--- config.mk ---
export PLATFORM = asap7
export DESIGN_NAME = mult_div_unit_flat
export DESIGN_NICKNAME = d
export VERILOG_FILES = /design/src/rtl/mult_div_unit_if.sv /design/src/rtl/mult_div_unit.sv /design/src/flat_wrapper.sv
export SDC_FILE = /design/constraint.sdc
export NUM_CORES = 1
export LEC_CHECK = 0
export ABC_AREA = 1
export ABC_CLOCK_PERIOD_IN_PS = 4350
export BUFFER_PORTS_ARGS = -buffer_cell BUFx2_ASAP7_75t_R
export CAP_MARGIN = 20
export CORE_ASPECT_RATIO = 0.6
export CORE_MARGIN = 1
export CORE_UTILIZATION = 40
export CORNER = WC
export CTS_CLUSTER_SIZE = 30
export DETAILED_ROUTE_END_ITERATION = 6
export PLACE_DENSITY = 0.68
export SLEW_MARGIN = 15
export SYNTH_ARGS = -nofsm -noshare
export SYNTH_HDL_FRONTEND = slang
export SYNTH_SLANG_ARGS = --single-unit
--- constraint.sdc ---
# times in ps, capacitances in fF
create_clock -name clock -period 4350 [get_ports clock]
set_input_delay 870 -clock clock [delete_from_list [all_inputs] [get_ports clock]]
set_output_delay 870 -clock clock [all_outputs]
set_load 1 [all_outputs]
--- src/rtl/mult_div_unit_if.sv ---
// Request/response bundle between the multicycle control FSM and the HI/LO
// multiply/divide unit. The control FSM drives the master side.
`timescale 1ns/1ps

interface mult_div_unit_if;
    logic        start_mult;
    logic        start_div;
    logic [31:0] a;
    logic [31:0] b;
    logic [31:0] hi;
    logic [31:0] lo;
    logic        busy;
    logic        done;
    logic        div_zero;

    modport master (
        output start_mult, start_div, a, b,
        input  hi, lo, busy, done, div_zero
    );

    modport slave (
        input  start_mult, start_div, a, b,
        output hi, lo, busy, done, div_zero
    );
endinterface

--- src/rtl/mult_div_unit.sv ---
// Sequential signed 32x32 Booth multiplier / 32/32 restoring divider producing HI/LO.
// Optional fast divide-by-zero exit is enabled with `define MULTDIV_DIVZERO_CHECK_EN.
`timescale 1ns/1ps

module mult_div_unit (
    input  logic            clock,
    input  logic            reset,
    mult_div_unit_if.slave  bus
);

    typedef enum logic [2:0] {
        S_IDLE,
        S_MULT,
        S_DIV,
        S_FIX,
        S_DONE
    } state_t;

    state_t      r_state;
    state_t      w_next;

    logic [4:0]  r_cnt;
    logic [64:0] r_booth;   // {acc, multiplier, q-1}
    logic [31:0] r_mcand;
    logic [31:0] r_rem;
    logic [31:0] r_quo;
    logic [31:0] r_dvs;
    logic        r_neg_q;
    logic        r_neg_r;
    logic [31:0] r_hi;
    logic [31:0] r_lo;
    logic        r_done;
    logic        r_dz;

    logic        w_accept;
    logic        w_go_mult;
    logic        w_go_div;
    logic        w_dz_fast;
    logic        w_last;
    logic [31:0] w_abs_a;
    logic [31:0] w_abs_b;
    logic [32:0] w_acc_ext;
    logic [32:0] w_mc_ext;
    logic [32:0] w_sum;
    logic [64:0] w_booth_nxt;
    logic [32:0] w_shift;
    logic        w_ge;
    logic [31:0] w_diff;
    logic [31:0] w_rem_nxt;
    logic [31:0] w_quo_nxt;

    // New work is only accepted when idle or in the completion cycle; multiply wins ties.
    assign w_accept  = (r_state == S_IDLE) || (r_state == S_DONE);
    assign w_go_mult = w_accept & bus.start_mult;
    assign w_go_div  = w_accept & ~bus.start_mult & bus.start_div;
    assign w_last    = (r_cnt == 5'd31);

`ifdef MULTDIV_DIVZERO_CHECK_EN
    assign w_dz_fast = w_go_div & (bus.b == 32'd0);
`else
    assign w_dz_fast = 1'b0;
`endif

    assign w_abs_a = bus.a[31] ? (32'd0 - bus.a) : bus.a;
    assign w_abs_b = bus.b[31] ? (32'd0 - bus.b) : bus.b;

    // Booth add is done one bit wider so subtracting -2^31 cannot overflow the accumulator.
    assign w_acc_ext = {r_booth[64], r_booth[64:33]};
    assign w_mc_ext  = {r_mcand[31], r_mcand};

    always_comb begin
        w_sum = w_acc_ext;
        case (r_booth[1:0])
            2'b01:   w_sum = w_acc_ext + w_mc_ext;
            2'b10:   w_sum = w_acc_ext - w_mc_ext;
            default: w_sum = w_acc_ext;
        endcase
    end

    assign w_booth_nxt = {w_sum, r_booth[32:1]};

    // Restoring step: shift in the next dividend bit, subtract when it fits.
    assign w_shift   = {r_rem, r_quo[31]};
    assign w_ge      = (w_shift >= {1'b0, r_dvs});
    assign w_diff    = w_shift[31:0] - r_dvs;
    assign w_rem_nxt = w_ge ? w_diff : w_shift[31:0];
    assign w_quo_nxt = {r_quo[30:0], w_ge};

    always_ff @(posedge clock or posedge reset) begin
        if (reset) begin
            r_state <= S_IDLE;
        end else begin
            r_state <= w_next;
        end
    end

    always_comb begin
        w_next = r_state;
        case (r_state)
            S_IDLE, S_DONE: begin
                if (w_go_mult)
                    w_next = S_MULT;
                else if (w_go_div)
                    w_next = w_dz_fast ? S_DONE : S_DIV;
                else
                    w_next = S_IDLE;
            end
            S_MULT:  if (w_last) w_next = S_DONE;
            S_DIV:   if (w_last) w_next = S_FIX;
            S_FIX:   w_next = S_DONE;
            default: w_next = S_IDLE;
        endcase
    end

    always_ff @(posedge clock or posedge reset) begin
        if (reset) begin
            r_cnt   <= 5'd0;
            r_booth <= 65'd0;
            r_mcand <= 32'd0;
            r_rem   <= 32'd0;
            r_quo   <= 32'd0;
            r_dvs   <= 32'd0;
            r_neg_q <= 1'b0;
            r_neg_r <= 1'b0;
            r_hi    <= 32'd0;
            r_lo    <= 32'd0;
            r_done  <= 1'b0;
            r_dz    <= 1'b0;
        end else begin
            r_done <= (w_next == S_DONE);
            r_dz   <= w_dz_fast;
            case (r_state)
                S_IDLE, S_DONE: begin
                    if (w_go_mult) begin
                        r_booth <= {32'd0, bus.a, 1'b0};
                        r_mcand <= bus.b;
                        r_cnt   <= 5'd0;
                    end else if (w_go_div && !w_dz_fast) begin
                        r_rem   <= 32'd0;
                        r_quo   <= w_abs_a;
                        r_dvs   <= w_abs_b;
                        r_neg_q <= bus.a[31] ^ bus.b[31];
                        r_neg_r <= bus.a[31];
                        r_cnt   <= 5'd0;
                    end
                end
                S_MULT: begin
                    r_booth <= w_booth_nxt;
                    r_cnt   <= r_cnt + 5'd1;
                    if (w_last) begin
                        r_hi <= w_booth_nxt[64:33];
                        r_lo <= w_booth_nxt[32:1];
                    end
                end
                S_DIV: begin
                    r_rem <= w_rem_nxt;
                    r_quo <= w_quo_nxt;
                    r_cnt <= r_cnt + 5'd1;
                end
                S_FIX: begin
                    // Truncating division: remainder follows the dividend's sign.
                    r_hi <= r_neg_r ? (32'd0 - r_rem) : r_rem;
                    r_lo <= r_neg_q ? (32'd0 - r_quo) : r_quo;
                end
                default: ;
            endcase
        end
    end

    assign bus.hi       = r_hi;
    assign bus.lo       = r_lo;
    assign bus.busy     = (r_state == S_MULT) || (r_state == S_DIV) || (r_state == S_FIX);
    assign bus.done     = r_done;
    assign bus.div_zero = r_dz;

endmodule

--- src/flat_wrapper.sv ---
// flat-port wrapper written by rule: the top's interface ports become plain ports
module mult_div_unit_flat 
  (clock, reset, bus_start_mult, bus_start_div, bus_a, bus_b, bus_hi, bus_lo, bus_busy, bus_done, bus_div_zero);
  mult_div_unit_if bus_i ();
  input  logic clock;
  input  logic reset;
  input wire logic [$bits(bus_i.start_mult)-1:0] bus_start_mult;
  input wire logic [$bits(bus_i.start_div)-1:0] bus_start_div;
  input wire logic [$bits(bus_i.a)-1:0] bus_a;
  input wire logic [$bits(bus_i.b)-1:0] bus_b;
  output wire logic [$bits(bus_i.hi)-1:0] bus_hi;
  output wire logic [$bits(bus_i.lo)-1:0] bus_lo;
  output wire logic [$bits(bus_i.busy)-1:0] bus_busy;
  output wire logic [$bits(bus_i.done)-1:0] bus_done;
  output wire logic [$bits(bus_i.div_zero)-1:0] bus_div_zero;
  assign bus_i.start_mult = bus_start_mult;
  assign bus_i.start_div = bus_start_div;
  assign bus_i.a = bus_a;
  assign bus_i.b = bus_b;
  assign bus_hi = bus_i.hi;
  assign bus_lo = bus_i.lo;
  assign bus_busy = bus_i.busy;
  assign bus_done = bus_i.done;
  assign bus_div_zero = bus_i.div_zero;
  mult_div_unit u_core (.clock(clock), .reset(reset), .bus(bus_i));
endmodule
--- asap7_excerpts/config.mk ---
# From asap7/config.mk (excerpt)
# The design's config.mk overrides what is set with ?=.
export DONT_USE_CELLS          = *x1p*_ASAP7* *xp*_ASAP7*
export DONT_USE_CELLS          += SDF* ICG*
export IO_PLACER_H             ?= M4
export IO_PLACER_V             ?= M5
export PLACE_DENSITY ?= 0.60
export MIN_ROUTING_LAYER       ?= M2
export MIN_CLK_ROUTING_LAYER   ?= M4
export MAX_ROUTING_LAYER       ?= M7
--- asap7_excerpts/tech.lef ---
# From asap7/lef/asap7_tech_1x_201209.lef (excerpt)
LAYER M1
  TYPE ROUTING ;
  DIRECTION VERTICAL ;
  PITCH 0.036 ;
  WIDTH 0.018 ;
END M1
LAYER M2
  TYPE ROUTING ;
  DIRECTION HORIZONTAL ;
  WIDTH 0.018 ;
  PITCH 0.045 0.036 ;
END M2
LAYER M3
  TYPE ROUTING ;
  DIRECTION VERTICAL ;
  PITCH 0.036 ;
  WIDTH 0.018 ;
END M3
LAYER M4
  TYPE ROUTING ;
  DIRECTION HORIZONTAL ;
  PITCH 0.048 ;
  WIDTH 0.024 ;
END M4
LAYER M5
  TYPE ROUTING ;
  DIRECTION VERTICAL ;
  PITCH 0.048 ;
  WIDTH 0.024 ;
END M5
LAYER M6
  TYPE ROUTING ;
  DIRECTION HORIZONTAL ;
  PITCH 0.064 ;
  WIDTH 0.032 ;
END M6
LAYER M7
  TYPE ROUTING ;
  DIRECTION VERTICAL ;
  PITCH 0.064 ;
  WIDTH 0.032 ;
  TYPE ROUTING ;
  DIRECTION VERTICAL ;
END M7
# From asap7/lef/asap7sc7p5t_28_R_1x_220121a.lef (excerpt)
SITE asap7sc7p5t
  CLASS CORE ;
  SIZE 0.054 BY 0.270 ;
END asap7sc7p5t
--- asap7_excerpts/setRC.tcl ---
# From asap7/setRC.tcl (excerpt)
# Resistance in kohm and capacitance in fF, per um of wire. Final timing uses extracted values instead.
set_layer_rc -layer M2 -resistance 4.62311E-02 -capacitance 1.84542E-01
set_layer_rc -layer M3 -resistance 3.63251E-02 -capacitance 1.53955E-01
set_layer_rc -layer M4 -resistance 2.03083E-02 -capacitance 1.89434E-01
set_layer_rc -layer M5 -resistance 1.93005E-02 -capacitance 1.71593E-01
set_layer_rc -layer M6 -resistance 1.18619E-02 -capacitance 1.76146E-01
set_layer_rc -layer M7 -resistance 1.25311E-02 -capacitance 1.47030E-01
set_wire_rc -signal -resistance 3.23151E-02 -capacitance 1.73323E-01
set_wire_rc -clock -resistance 5.13971E-02 -capacitance 1.44549E-01
--- asap7_excerpts/cells.lib ---
/* Parts of the Liberty data used for synthesis and timing (excerpt, values as in the source).
   Cells: for some kinds of gate, the type with the most total area after synthesis of the first
   run. Some cells of the worst setup path after layout of the first run are included. Some of that
   path's arcs have their delay table, in full. Units and nominal conditions, the same in each file,
   are given once. Everything else is left out. */
/* asap7/lib/NLDM/asap7sc7p5t_AO_RVT_SS_nldm_211120.lib.gz */
library (asap7sc7p5t_AO_RVT_SS_nldm_211120) {
  delay_model : table_lookup;
  capacitive_load_unit (1,ff);
  leakage_power_unit : "1pW";
  time_unit : "1ps";
  voltage_unit : "1V";
  input_threshold_pct_fall : 50;
  input_threshold_pct_rise : 50;
  nom_temperature : 100;
  nom_voltage : 0.63;
  output_threshold_pct_fall : 50;
  output_threshold_pct_rise : 50;
  slew_lower_threshold_pct_fall : 10;
  slew_lower_threshold_pct_rise : 10;
  slew_upper_threshold_pct_fall : 90;
  slew_upper_threshold_pct_rise : 90;
  operating_conditions (PVT_0P63V_100C) {
    process : 1;
    temperature : 100;
    voltage : 0.63;
  }
  lu_table_template (delay_template_7x7_x1) {
    variable_1 : input_net_transition;
    variable_2 : total_output_net_capacitance;
  }
  cell (AO21x1_ASAP7_75t_R) {
    area : 0.08748;
    leakage_power () {
      value : 1595.57;
    }
    pin (Y) {
      direction : output;
      function : "(A1 * A2) + (B)";
    }
    pin (A1) {
      direction : input;
      capacitance : 0.514506;
    }
    pin (A2) {
      direction : input;
      capacitance : 0.528252;
    }
    pin (B) {
      direction : input;
      capacitance : 0.529141;
    }
  }
  cell (AOI21x1_ASAP7_75t_R) {
    area : 0.11664;
    pin (Y) {
      direction : output;
      function : "(!A1 * !B) + (!A2 * !B)";
      timing () {
        related_pin : "A2";
        timing_sense : negative_unate;
        timing_type : combinational;
        cell_rise (delay_template_7x7_x1) {
          index_1 ("5, 10, 20, 40, 80, 160, 320");
          index_2 ("0.36, 0.72, 1.44, 2.88, 5.76, 11.52, 23.04");
          values ( \
            "12.5109, 14.838, 19.4455, 28.5967, 46.8341, 83.2848, 156.095", \
            "13.9075, 16.2542, 20.8773, 30.0598, 48.3105, 84.7338, 157.555", \
            "16.424, 18.8221, 23.4439, 32.6812, 50.951, 87.3792, 160.26", \
            "19.9613, 22.8421, 28.1972, 37.7186, 55.9967, 92.5412, 165.263", \
            "24.6821, 28.2825, 34.9589, 46.445, 66.3129, 102.806, 175.137", \
            "30.551, 35.4307, 43.721, 58.2718, 82.5245, 122.307, 196.061", \
            "38.846, 44.9548, 55.9164, 74.4732, 104.993, 154.73, 236.706" \
          );
        }
      }
    }
    pin (A1) {
      direction : input;
      capacitance : 1.02945;
    }
    pin (A2) {
      direction : input;
      capacitance : 0.885352;
    }
    pin (B) {
      direction : input;
      capacitance : 1.06635;
    }
  }
}
/* asap7/lib/NLDM/asap7sc7p5t_OA_RVT_SS_nldm_211120.lib.gz */
library (asap7sc7p5t_OA_RVT_SS_nldm_211120) {
  cell (OAI21x1_ASAP7_75t_R) {
    area : 0.11664;
    leakage_power () {
      value : 1909.21;
    }
    pin (Y) {
      direction : output;
      function : "(!A1 * !A2) + (!B)";
    }
    pin (A1) {
      direction : input;
      capacitance : 1.02824;
    }
    pin (A2) {
      direction : input;
      capacitance : 0.874367;
    }
    pin (B) {
      direction : input;
      capacitance : 1.16756;
    }
  }
}
/* asap7/lib/NLDM/asap7sc7p5t_SEQ_RVT_SS_nldm_220123.lib */
library (asap7sc7p5t_SEQ_RVT_SS_nldm_220123) {
  cell (DFFASRHQNx1_ASAP7_75t_R) {
    area : 0.37908;
    leakage_power () {
      value : 4004.39;
    }
    pin (QN) {
      direction : output;
      function : "IQN";
    }
    pin (CLK) {
      direction : input;
      capacitance : 0.433982;
    }
    pin (D) {
      direction : input;
      capacitance : 0.527811;
    }
    pin (RESETN) {
      direction : input;
      capacitance : 0.704025;
    }
    pin (SETN) {
      direction : input;
      capacitance : 1.02641;
    }
    ff (IQN,IQNN) {
      clear : "!SETN";
      clocked_on : "CLK";
      next_state : "!D";
      preset : "!RESETN";
    }
  }
}
/* asap7/lib/NLDM/asap7sc7p5t_SIMPLE_RVT_SS_nldm_211120.lib.gz */
library (asap7sc7p5t_SIMPLE_RVT_SS_nldm_211120) {
  lu_table_template (delay_template_7x7_x1) {
    variable_1 : input_net_transition;
    variable_2 : total_output_net_capacitance;
  }
  cell (NAND2x1_ASAP7_75t_R) {
    area : 0.08748;
    pin (Y) {
      direction : output;
      function : "(!A) + (!B)";
      timing () {
        related_pin : "B";
        timing_sense : negative_unate;
        timing_type : combinational;
        cell_fall (delay_template_7x7_x1) {
          index_1 ("5, 10, 20, 40, 80, 160, 320");
          index_2 ("0.72, 1.44, 2.88, 5.76, 11.52, 23.04, 46.08");
          values ( \
            "9.04854, 12.295, 18.7377, 31.3295, 56.5121, 106.926, 207.685", \
            "10.6959, 13.9157, 20.2713, 32.9274, 58.1465, 108.504, 209.284", \
            "13.6523, 17.3212, 23.6727, 36.3268, 61.5266, 111.892, 212.49", \
            "17.6222, 22.6604, 30.5918, 43.5317, 68.4885, 118.522, 219.377", \
            "22.5577, 29.4689, 40.4363, 56.6554, 82.4762, 132.469, 232.882", \
            "28.3729, 38.0318, 53.0942, 75.6394, 108.877, 159.779, 261.03", \
            "34.65, 47.8183, 68.7592, 99.8869, 144.873, 213.552, 318.866" \
          );
        }
      }
    }
    pin (A) {
      direction : input;
      capacitance : 0.924899;
    }
    pin (B) {
      direction : input;
      capacitance : 0.924444;
    }
  }
  cell (NOR2x1_ASAP7_75t_R) {
    area : 0.08748;
    leakage_power () {
      value : 1352.53;
    }
    pin (Y) {
      direction : output;
      function : "(!A * !B)";
    }
    pin (A) {
      direction : input;
      capacitance : 0.940205;
    }
    pin (B) {
      direction : input;
      capacitance : 0.955654;
    }
  }
}
Use of the excerpt's cells after synthesis of the first run
{"lib_cell": "DFFASRHQNx1", "count": 267, "total_area_um2": 101.214}
{"lib_cell": "AO21x1", "count": 340, "total_area_um2": 29.743}
{"lib_cell": "NOR2x1", "count": 272, "total_area_um2": 23.795}
{"lib_cell": "OAI21x1", "count": 203, "total_area_um2": 23.678}
{"lib_cell": "AOI21x1", "count": 161, "total_area_um2": 18.779}
{"lib_cell": "NAND2x1", "count": 208, "total_area_um2": 18.196}
{"lib_cell": "other types (41)", "count": 1316, "total_area_um2": 126.030}
{"lib_cell": "total", "count": 2767, "total_area_um2": 341.434}

Cell delays on the worst setup path of the routed design of the first run
Extracted parasitics: loads include the wires, and delays are computed at the effective capacitance, not at the whole load.
{"block": "layout_path_start", "kind": "in2reg", "input_arrival_ps": 870.0}
{"lib_cell": "BUFx2", "arc": "A to Y", "edge_in_out": "fall to fall", "wire_delay_in_ps": 0.0, "input_slew_ps": 0.1, "load_fF": 2.81, "arc_delay_ps": 30.4, "t_out_ps": 900.5}
{"lib_cell": "OR5x1", "arc": "D to Y", "edge_in_out": "fall to fall", "wire_delay_in_ps": 0.1, "input_slew_ps": 21.8, "load_fF": 2.76, "arc_delay_ps": 90.1, "t_out_ps": 990.6}
{"lib_cell": "OR3x1", "arc": "A to Y", "edge_in_out": "fall to fall", "wire_delay_in_ps": 0.4, "input_slew_ps": 48.6, "load_fF": 4.23, "arc_delay_ps": 72.2, "t_out_ps": 1063.2}
{"lib_cell": "OR3x1", "arc": "A to Y", "edge_in_out": "fall to fall", "wire_delay_in_ps": 1.1, "input_slew_ps": 56.1, "load_fF": 2.07, "arc_delay_ps": 62.1, "t_out_ps": 1126.4}
{"lib_cell": "NOR2x1", "arc": "B to Y", "edge_in_out": "fall to rise", "wire_delay_in_ps": 0.2, "input_slew_ps": 33.6, "load_fF": 2.42, "arc_delay_ps": 31.6, "t_out_ps": 1158.3}
{"lib_cell": "AND3x1", "arc": "A to Y", "edge_in_out": "rise to rise", "wire_delay_in_ps": 0.3, "input_slew_ps": 44.9, "load_fF": 2.27, "arc_delay_ps": 55.1, "t_out_ps": 1213.6}
{"lib_cell": "AND3x1", "arc": "A to Y", "edge_in_out": "rise to rise", "wire_delay_in_ps": 0.2, "input_slew_ps": 42.2, "load_fF": 7.89, "arc_delay_ps": 91.0, "t_out_ps": 1304.8}
{"lib_cell": "NAND2x1", "arc": "B to Y", "edge_in_out": "rise to fall", "wire_delay_in_ps": 0.9, "input_slew_ps": 124.1, "load_fF": 1.65, "arc_delay_ps": 36.0, "t_out_ps": 1341.7}
{"lib_cell": "INVx1", "arc": "A to Y", "edge_in_out": "fall to rise", "wire_delay_in_ps": 0.1, "input_slew_ps": 43.9, "load_fF": 1.53, "arc_delay_ps": 28.4, "t_out_ps": 1370.2}
{"lib_cell": "NAND2x1", "arc": "B to Y", "edge_in_out": "rise to fall", "wire_delay_in_ps": 0.1, "input_slew_ps": 33.4, "load_fF": 2.30, "arc_delay_ps": 25.2, "t_out_ps": 1395.5}
{"lib_cell": "NAND2x1", "arc": "B to Y", "edge_in_out": "fall to rise", "wire_delay_in_ps": 0.2, "input_slew_ps": 30.8, "load_fF": 0.88, "arc_delay_ps": 21.8, "t_out_ps": 1417.5}
{"lib_cell": "XOR2x2", "arc": "A to Y", "edge_in_out": "rise to fall", "wire_delay_in_ps": 0.1, "input_slew_ps": 56.0, "load_fF": 0.94, "arc_delay_ps": 50.2, "t_out_ps": 1467.8}
{"lib_cell": "AOI21x1", "arc": "A2 to Y", "edge_in_out": "fall to rise", "wire_delay_in_ps": 0.1, "input_slew_ps": 16.0, "load_fF": 0.57, "arc_delay_ps": 16.8, "t_out_ps": 1484.7}
{"block": "layout_path_end", "arrival_ps": 1484.7, "t_required_ps": 4435.8, "slack_ps": 2951.1}

==> results of run 1 <==
state kept, by name, indices dropped and copies added (netlist names):
register         flops
u_core.bus.done      1
u_core.bus.hi       32
u_core.bus.lo       32
u_core.r_booth      65
u_core.r_cnt         5
u_core.r_dvs        32
u_core.r_mcand      32
u_core.r_neg_q       1
u_core.r_neg_r       1
u_core.r_quo        32
u_core.r_rem        32
u_core.r_state       2
final timing paths:
kind                              startpoint            endpoint  cells past startpoint
max in group asynchronous              reset  u_core.r_booth[42]                      4
min in group asynchronous              reset    u_core.r_rem[15]                      2
max reg2reg                u_core.r_booth[1]  u_core.r_booth[52]                     16
min reg2reg                u_core.bus.lo[16]   u_core.bus.lo[16]                      1
max                                 bus_b[3]    u_core.r_dvs[22]                     13
min                        u_core.bus.lo[16]   u_core.bus.lo[16]                      1
kinds of logic (layout without fill, tap and decap cells):
group | after synthesis | after routing | share of synthesized area, %
compound gates | 905 | 905 | 28.81
simple gates | 821 | 821 | 22.96
buf+inv | 561 | 601 | 8.626
flops | 267 | 267 | 29.64
xor+xnor | 204 | 204 | 9.604
fa+ha+maj | 7 | 7 | 0.3331
other cells | 2 | 268 | 0.02562
Yosys cell counts, types with 2 or more instances:
master | instances | area (µm²)
AO21x1 | 340 | 29.74
XOR2x1 | 5 | 0.8748
OAI22x1 | 38 | 5.540
AND3x1 | 60 | 5.249
BUFx2 | 135 | 9.842
NAND3x2 | 2 | 0.5832
AO32x1 | 9 | 1.050
NOR2x1 | 272 | 23.79
OA211x2 | 4 | 0.4666
MAJx2 | 4 | 0.5249
AO221x1 | 24 | 3.499
AOI221x1 | 3 | 0.6124
FAx1 | 3 | 0.6124
XOR2x2 | 140 | 22.45
INVx2 | 7 | 0.4082
OR2x2 | 9 | 0.7873
AND2x4 | 2 | 0.2916
NAND2x2 | 21 | 3.062
AOI21x1 | 161 | 18.78
AND4x1 | 11 | 1.123
OR4x1 | 10 | 1.021
OR3x1 | 22 | 1.925
NOR3x1 | 16 | 2.566
AO22x1 | 63 | 8.267
OA21x2 | 49 | 5.001
AOI22x1 | 6 | 0.8748
AND5x1 | 3 | 0.3499
AO22x2 | 2 | 0.2916
NAND3x1 | 30 | 4.811
INVx1 | 404 | 17.67
XNOR2x2 | 59 | 9.462
NOR2x2 | 14 | 2.041
NAND2x1 | 208 | 18.20
BUFx3 | 10 | 0.8748
OR5x1 | 2 | 0.2333
DFFASRHQNx1 | 267 | 101.2
BUFx6f | 3 | 0.4374
OAI21x1 | 203 | 23.68
AND2x2 | 138 | 12.07
cell type report:
class	instances	area share (%)
timing repair buffer	163	3.351
sequential	267	27.63
clock inverter	4	0.1074
tap	208	1.656
multi-input combinational	1937	57.51
tie	268	3.200
clock buffer	23	1.580
inverter	411	4.975
worst max-delay path: cells and delay by family:
family,cells,cell delay (ps)
simple gates,9,485
xor+xnor,1,50
buf+inv,2,59
compound gates,1,17
per-layer routing:
layer	vias up	track usage (%)	share of wire, %
M4	173	4.631	16
M7	-	0	0
M3	2020	18.19	41
M5	2	1.352	2.0
M1	9341	-	-
M6	0	0	0
M2	14410	29.16	41
power breakdown:
part	internal, mW	switching, mW	total (mW)	leakage (nW)
combinational	0.165	0.214	0.382	2770
sequential	0.0892	0.0338	0.124	589
clock	0.0220	0.0212	0.0433	129
==> qor.csv, run 1 <==
stage,metric,value,unit
outcome,outcome,"complete, no violations",
setup_path,worst path required time,4436,ps
sta,TNS Setup,0,ps
placed_design,HPWL after DPL,7050,µm
flow_run,Max-Cap Viols,0,
synthesis,Yosys cell types,47,
routing,Post-DRT Antenna Nets,0,
global_routing,largest net degree at the start of global routing,77,
sta,Peak Freq,714.9,MHz
clock_network,Clock Root Buffer,BUFx8,
clock_network,clk sinks,267,
setup_path,crit path max-delay cell type,AND3x1,
sta,Least-Margin Pin Slew,260.5,ps
global_routing,vias in the first global route,21630,
sta,Hold Fails Final Rpt,0,
die,die height,24.63,µm
sta,max-slew violations,0,
placed_design,port buffer count,133,
routing,drt drc,0,
global_routing,remaining global-route overflow,0,
layout,area grow syn2layout,7.302,%
layout,Finished Core Util,43.44,%
synthesis,Yosys Warn Count,1,
setup_path,crit path kind,primary input to register,
setup_path,crit end category,register,
die,die footprint,978.2,µm²
setup_path,Critical Path Most Common Cell,NAND2x1,
die,I/O Pins,135,
synthesis,sequential cell area fraction in the yosys report,29.64,%
clock_network,H-tree levels,1,
synthesis,Post-Syn Instances,2767,
sta,min setup slack post-route,2951,ps
setup_path,Worst path max stage delay,91,ps
routing,vias per cell,7.908,
synthesis,"Top FF cell, synth",DFFASRHQNx1,
die,FP Rows,83,
setup_path,"Data arrival, critical path",1485,ps
routing,DRT M2 WL,3723,µm
setup_path,crit path launch type,primary input,
sta,final setup vio count,0,
sta,Clock Skews,14.29,ps
clock_network,post-CTS setup buffers,0,
pwr,total power,548.9,µW
clock_network,post-CTS resize count,0,
placed_design,Placed Cells,3252,
die,area of the core,843.5,µm²
sta,post-layout min period,1399,ps
sta,slew margin rel.,18.61,%
routing,DRT Wirelength,8986,µm
pwr,Peak VDD IR,0.8276,mV
clock_network,hold_buf cts,0,
synthesis,"FF+latch count, synth",267,
synthesis,post-synth design cell area,341.4,µm²
pwr,Leak Pwr,3486,nW
die,Initial Utilization,40.48,%
clock_network,CTS tree,built,
placed_design,pre-CTS WS,2815,ps
routing,DR WL M3,3670,µm
global_routing,first-pass GRT wire length,13130,µm
layout,cell area after layout,366.4,µm²
routing,M4 Wirelength,1410,µm
synthesis,Async SR Flop Fraction,100.0,%
layout,Register Area,101.2,µm²
pwr,PD cells,1498,mW/mm²
clock_network,clock latency at the later pin of the worst-skew pair,129,ps
layout,ant diodes,0,
layout,most frequent cells in the layout,"398 x INVx1, 340 x AO21x1, 272 x NOR2x1, 267 x DFFASRHQNx1, 267 x TIEHIx1",
setup_path,CP max FO,7,
die,Die Wd,39.72,µm
synthesis,Syn Area/Cell,0.1234,µm²
routing,routed vias,25950,
placed_design,Post-DP Area,360.0,µm²
layout,Final Non-Filler Cells,3281,
routing,drt wl/cell,2.739,µm
setup_path,r2r setup slk,3393,ps
layout,fraction of layout cells with a size suffix above 1,21.15,%
worst_hold_path,Hold/Removal Path Class,register to register,
clock_network,cts bufs inserted,17,
sta,RSZ-0062 raised after global routing,false,
setup_path,"Critical Path, Cell by Cell",BUFx2 > OR5x1 > OR3x1 > OR3x1 > NOR2x1 > AND3x1 > AND3x1 > NAND2x1 > INVx1 > NAND2x1 > NAND2x1 > XOR2x2 > AOI21x1,
clock_network,clock buffer depth,3,
clock_network,clock-pin transition on the worst setup and hold timing paths,23,ps
layout,nets,3136,
routing,drt pass-1 iters,4,
placed_design,GPL Wtd Cong,0.6320,
sta,period utilization,32.16,%
routing,Initial DRC Count,594,
global_routing,Tot GR Track Use,10.77,%
layout,Layout fillers,4345,
layout,Multi-input gate area,210.7,µm²
sta,WHS,80.98,ps
layout,"commonest non-fill, non-tap cell in the layout",INVx1,
Power figures use the tool's default switching activity.
==> inputs of run 2 (changes only) <==
--- a/config.mk
+++ b/config.mk
@@ -6,7 +6,7 @@
 export NUM_CORES = 1
 export LEC_CHECK = 0
 export ABC_AREA = 1
-export ABC_CLOCK_PERIOD_IN_PS = 4350
+export ABC_CLOCK_PERIOD_IN_PS = 1250
 export BUFFER_PORTS_ARGS = -buffer_cell BUFx2_ASAP7_75t_R
 export CAP_MARGIN = 20
 export CORE_ASPECT_RATIO = 0.6
@@ -15,7 +15,7 @@
 export CORNER = WC
 export CTS_CLUSTER_SIZE = 30
 export DETAILED_ROUTE_END_ITERATION = 6
-export PLACE_DENSITY = 0.68
+export PLACE_DENSITY = 0.7
 export SLEW_MARGIN = 15
 export SYNTH_ARGS = -nofsm -noshare
 export SYNTH_HDL_FRONTEND = slang
==> constraint.sdc (replaced) <==
# times in ps, capacitances in fF
create_clock -name clock -period 1250 [get_ports clock]
set_input_delay 250 -clock clock [delete_from_list [all_inputs] [get_ports clock]]
set_output_delay 250 -clock clock [all_outputs]
set_load 1 [all_outputs]
==> run 2 against run 1 <==
  * Sequential power rose to 3.4 times the previous value
  * Critical path depth grew 4
  * Sequential share of layout area decreased by 0.11 points
  * Flip-flop and latch count is the same
  * Critical path type is now register to register
  * Clock power grew to 3.7 times the previous value
==> qor.csv, run 2 (same netlist as run 1, synthesis figures left out) <==
stage,metric,value,unit,change
outcome,outcome,"complete, no violations",,unchanged
placed_design,port buffer count,133,,unchanged
die,die height,24.63,µm,unchanged
sta,final setup vio count,0,,unchanged
sta,min setup slack post-route,327.5,ps,was 2951 ps
setup_path,crit path launch type,register,,was primary input
pwr,Clock power frac,8.3,%,was 7.9%
pwr,PD cells,5192,mW/mm²,was 1498 mW/mm²
global_routing,largest net degree at the start of global routing,79,,was 77
setup_path,crit end category,register,,unchanged
die,area of the core,843.5,µm²,unchanged
sta,TNS Setup,0,ps,unchanged
layout,fraction of layout cells with a size suffix above 1,21.21,%,was 21.15%
global_routing,vias in the first global route,21750,,was 21630
clock_network,clk sinks,267,,unchanged
layout,cell area after layout,367.8,µm²,was 366.4 µm²
routing,M4 Wirelength,1315,µm,was 1410 µm
clock_network,hold_buf cts,0,,unchanged
clock_network,H-tree levels,1,,unchanged
setup_path,crit path kind,register to register,,was primary input to register
clock_network,post-CTS setup buffers,0,,unchanged
placed_design,HPWL after DPL,6952,µm,was 7050 µm
die,Die Wd,39.72,µm,unchanged
layout,most frequent cells in the layout,"397 x INVx1, 340 x AO21x1, 272 x NOR2x1, 267 x DFFASRHQNx1, 267 x TIEHIx1",,"was 398 x INVx1, 340 x AO21x1, 272 x NOR2x1, 267 x DFFASRHQNx1, 267 x TIEHIx1"
layout,Finished Core Util,43.61,%,was 43.44%
clock_network,Clock Root Buffer,BUFx8,,unchanged
worst_hold_path,Hold/Removal Path Class,register to register,,unchanged
die,Initial Utilization,40.48,%,unchanged
pwr,Peak VDD IR,1.886,mV,was 0.8276 mV
routing,drt drc,0,,unchanged
sta,period utilization,73.80,%,
clock_network,clock buffer depth,3,,unchanged
sta,Hold Fails Final Rpt,0,,unchanged
placed_design,Post-DP Area,359.9,µm²,was 360.0 µm²
setup_path,Crit path max-delay family,compound AO/OA/AOI/OAI gates,,was simple AND/OR/NAND/NOR gates
clock_network,clock latency at the later pin of the worst-skew pair,132,ps,was 129 ps
setup_path,"Data arrival, critical path",1008,ps,was 1485 ps
setup_path,"Buf+Inv Stages, Crit Path",4,,was 2
routing,drt wl/cell,2.714,µm,was 2.739 µm
pwr,Sequential Power Share,22.2,%,was 22.5%
die,FP Rows,83,,unchanged
clock_network,post-CTS resize count,0,,unchanged
routing,DR WL M3,3726,µm,was 3670 µm
routing,drt pass-1 iters,4,,unchanged
routing,Initial DRC Count,591,,was 594
setup_path,"Critical Path, Cell by Cell",INVx1 > OR2x2 > FAx1 > FAx1 > AO21x1 > AOI21x1 > NOR2x1 > OR2x2 > AO21x1 > AOI21x1 > INVx1 > AOI21x1 > OAI21x1 > INVx2 > BUFx2 > NOR2x1 > OAI22x1,,was BUFx2 > OR5x1 > OR3x1 > OR3x1 > NOR2x1 > AND3x1 > AND3x1 > NAND2x1 > INVx1 > NAND2x1 > NAND2x1 > XOR2x2 > AOI21x1
routing,Highest Signal Layer,M5,,
setup_path,worst path required time,1336,ps,was 4436 ps
clock_network,cts bufs inserted,17,,unchanged
global_routing,remaining global-route overflow,0,,unchanged
clock_network,CTS tree,built,,unchanged
sta,RSZ-0062 raised after global routing,false,,unchanged
sta,Clock Skews,14.79,ps,was 14.29 ps
routing,vias per cell,7.960,,was 7.908
layout,Largest register FFs,65,,unchanged
routing,Post-DRT Antenna Nets,0,,unchanged
routing,routed vias,26120,,was 25950
pwr,Logic pwr share,69.5,%,was 69.6%
sta,Peak Freq,1084,MHz,
layout,Biggest register,u_core.r_booth,,unchanged
routing,DRT M2 WL,3666,µm,was 3723 µm
layout,ant diodes,0,,unchanged
sta,slew margin rel.,16.94,%,was 18.61%
clock_network,clock-pin transition on the worst setup and hold timing paths,26,ps,was 23 ps
pwr,Leak Pwr,3508,nW,was 3486 nW
setup_path,CP max FO,29,,was 7
placed_design,pre-CTS WS,341.9,ps,was 2815 ps
setup_path,crit path max-delay cell type,DFFASRHQNx1,,was AND3x1
layout,area grow syn2layout,7.725,%,was 7.302%
setup_path,Critical Path Most Common Cell,AOI21x1,,was NAND2x1
flow_run,Max-Cap Viols,0,,unchanged
routing,DRT Wirelength,8907,µm,was 8986 µm
sta,post-layout min period,922.5,ps,
layout,Layout fillers,4244,,was 4345
global_routing,Tot GR Track Use,10.66,%,was 10.77%
die,I/O Pins,135,,unchanged
pwr,cell internal pwr,962.3,µW,was 276.3 µW
sta,max-slew violations,0,,unchanged
die,die footprint,978.2,µm²,unchanged
pwr,switching power total,943.8,µW,was 269.1 µW
pwr,Net Sw Frac,49.42,%,was 49.03%
placed_design,GPL Wtd Cong,0.6197,,was 0.6320
layout,nets,3134,,was 3136
layout,"commonest non-fill, non-tap cell in the layout",INVx1,,unchanged
global_routing,first-pass GRT wire length,13040,µm,was 13130 µm
sta,Least-Margin Pin Slew,265.8,ps,was 260.5 ps
setup_path,Worst path max stage delay,102,ps,was 91 ps
## run 2: worst register-to-register path: cells and delay by family (launching register included)
family	cells	stage delay [ps]
flops	1	102
buf+inv	4	254
simple gates	4	148
fa+ha+maj	2	124
compound gates	7	252
## run 2: stage by stage
stage                     hold WS, ps  power [mW]  std cells
after CTS                       82.25       1.897       3280
final                           80.34       1.910       3282
after detailed placement        82.57       1.736       3250
after floorplan                 79.04       1.554       3033
after global routing            83.24       1.980       3282
after global placement          81.94       1.728       3250
## run 2: power groups by stage
stage | Combinational, mW | Sequential [mW] | Clock, mW
floorplan | 1.18 | 0.374 | 0
global placement | 1.30 | 0.425 | 0
detailed placement | 1.31 | 0.426 | 0
CTS | 1.31 | 0.422 | 0.160
global route | 1.38 | 0.430 | 0.167
finish | 1.33 | 0.424 | 0.159
## run 2: cell type report
cell class | instances | area [µm²] | area share, %
Clock buffer | 20 | 5.570 | 1.514
Clock inverter | 10 | 1.662 | 0.4519
Inverter | 411 | 18.27 | 4.967
Multi-Input combinational cell | 1937 | 210.7 | 57.28
Sequential cell | 267 | 101.2 | 27.52
Tap cell | 208 | 6.065 | 1.649
Tie cell | 268 | 11.72 | 3.187
Timing Repair Buffer | 161 | 12.63 | 3.433
## run 2: final timing paths
check,slack (ps),cells after the start,startpoint,to
worst max-delay path,327,17,u_core.r_quo[31],u_core.r_rem[26]
worst min-delay path,80,1,u_core.bus.lo[16],u_core.bus.lo[16]
worst max register to register,327,17,u_core.r_quo[31],u_core.r_rem[26]
worst min register to register,80,1,u_core.bus.lo[16],u_core.bus.lo[16]
max in group asynchronous,809,5,reset,u_core.r_booth[37]
min in group asynchronous,139,2,reset,u_core.r_rem[17]
## run 2: per-layer routing
layer | global-route usage [%] | up-vias
M4 | 3.430 | 174
M6 | 0 | 0
M2 | 29.38 | 14630
M5 | 1.502 | 0
M7 | 0 | -
M1 | - | 9339
M3 | 18.36 | 1978
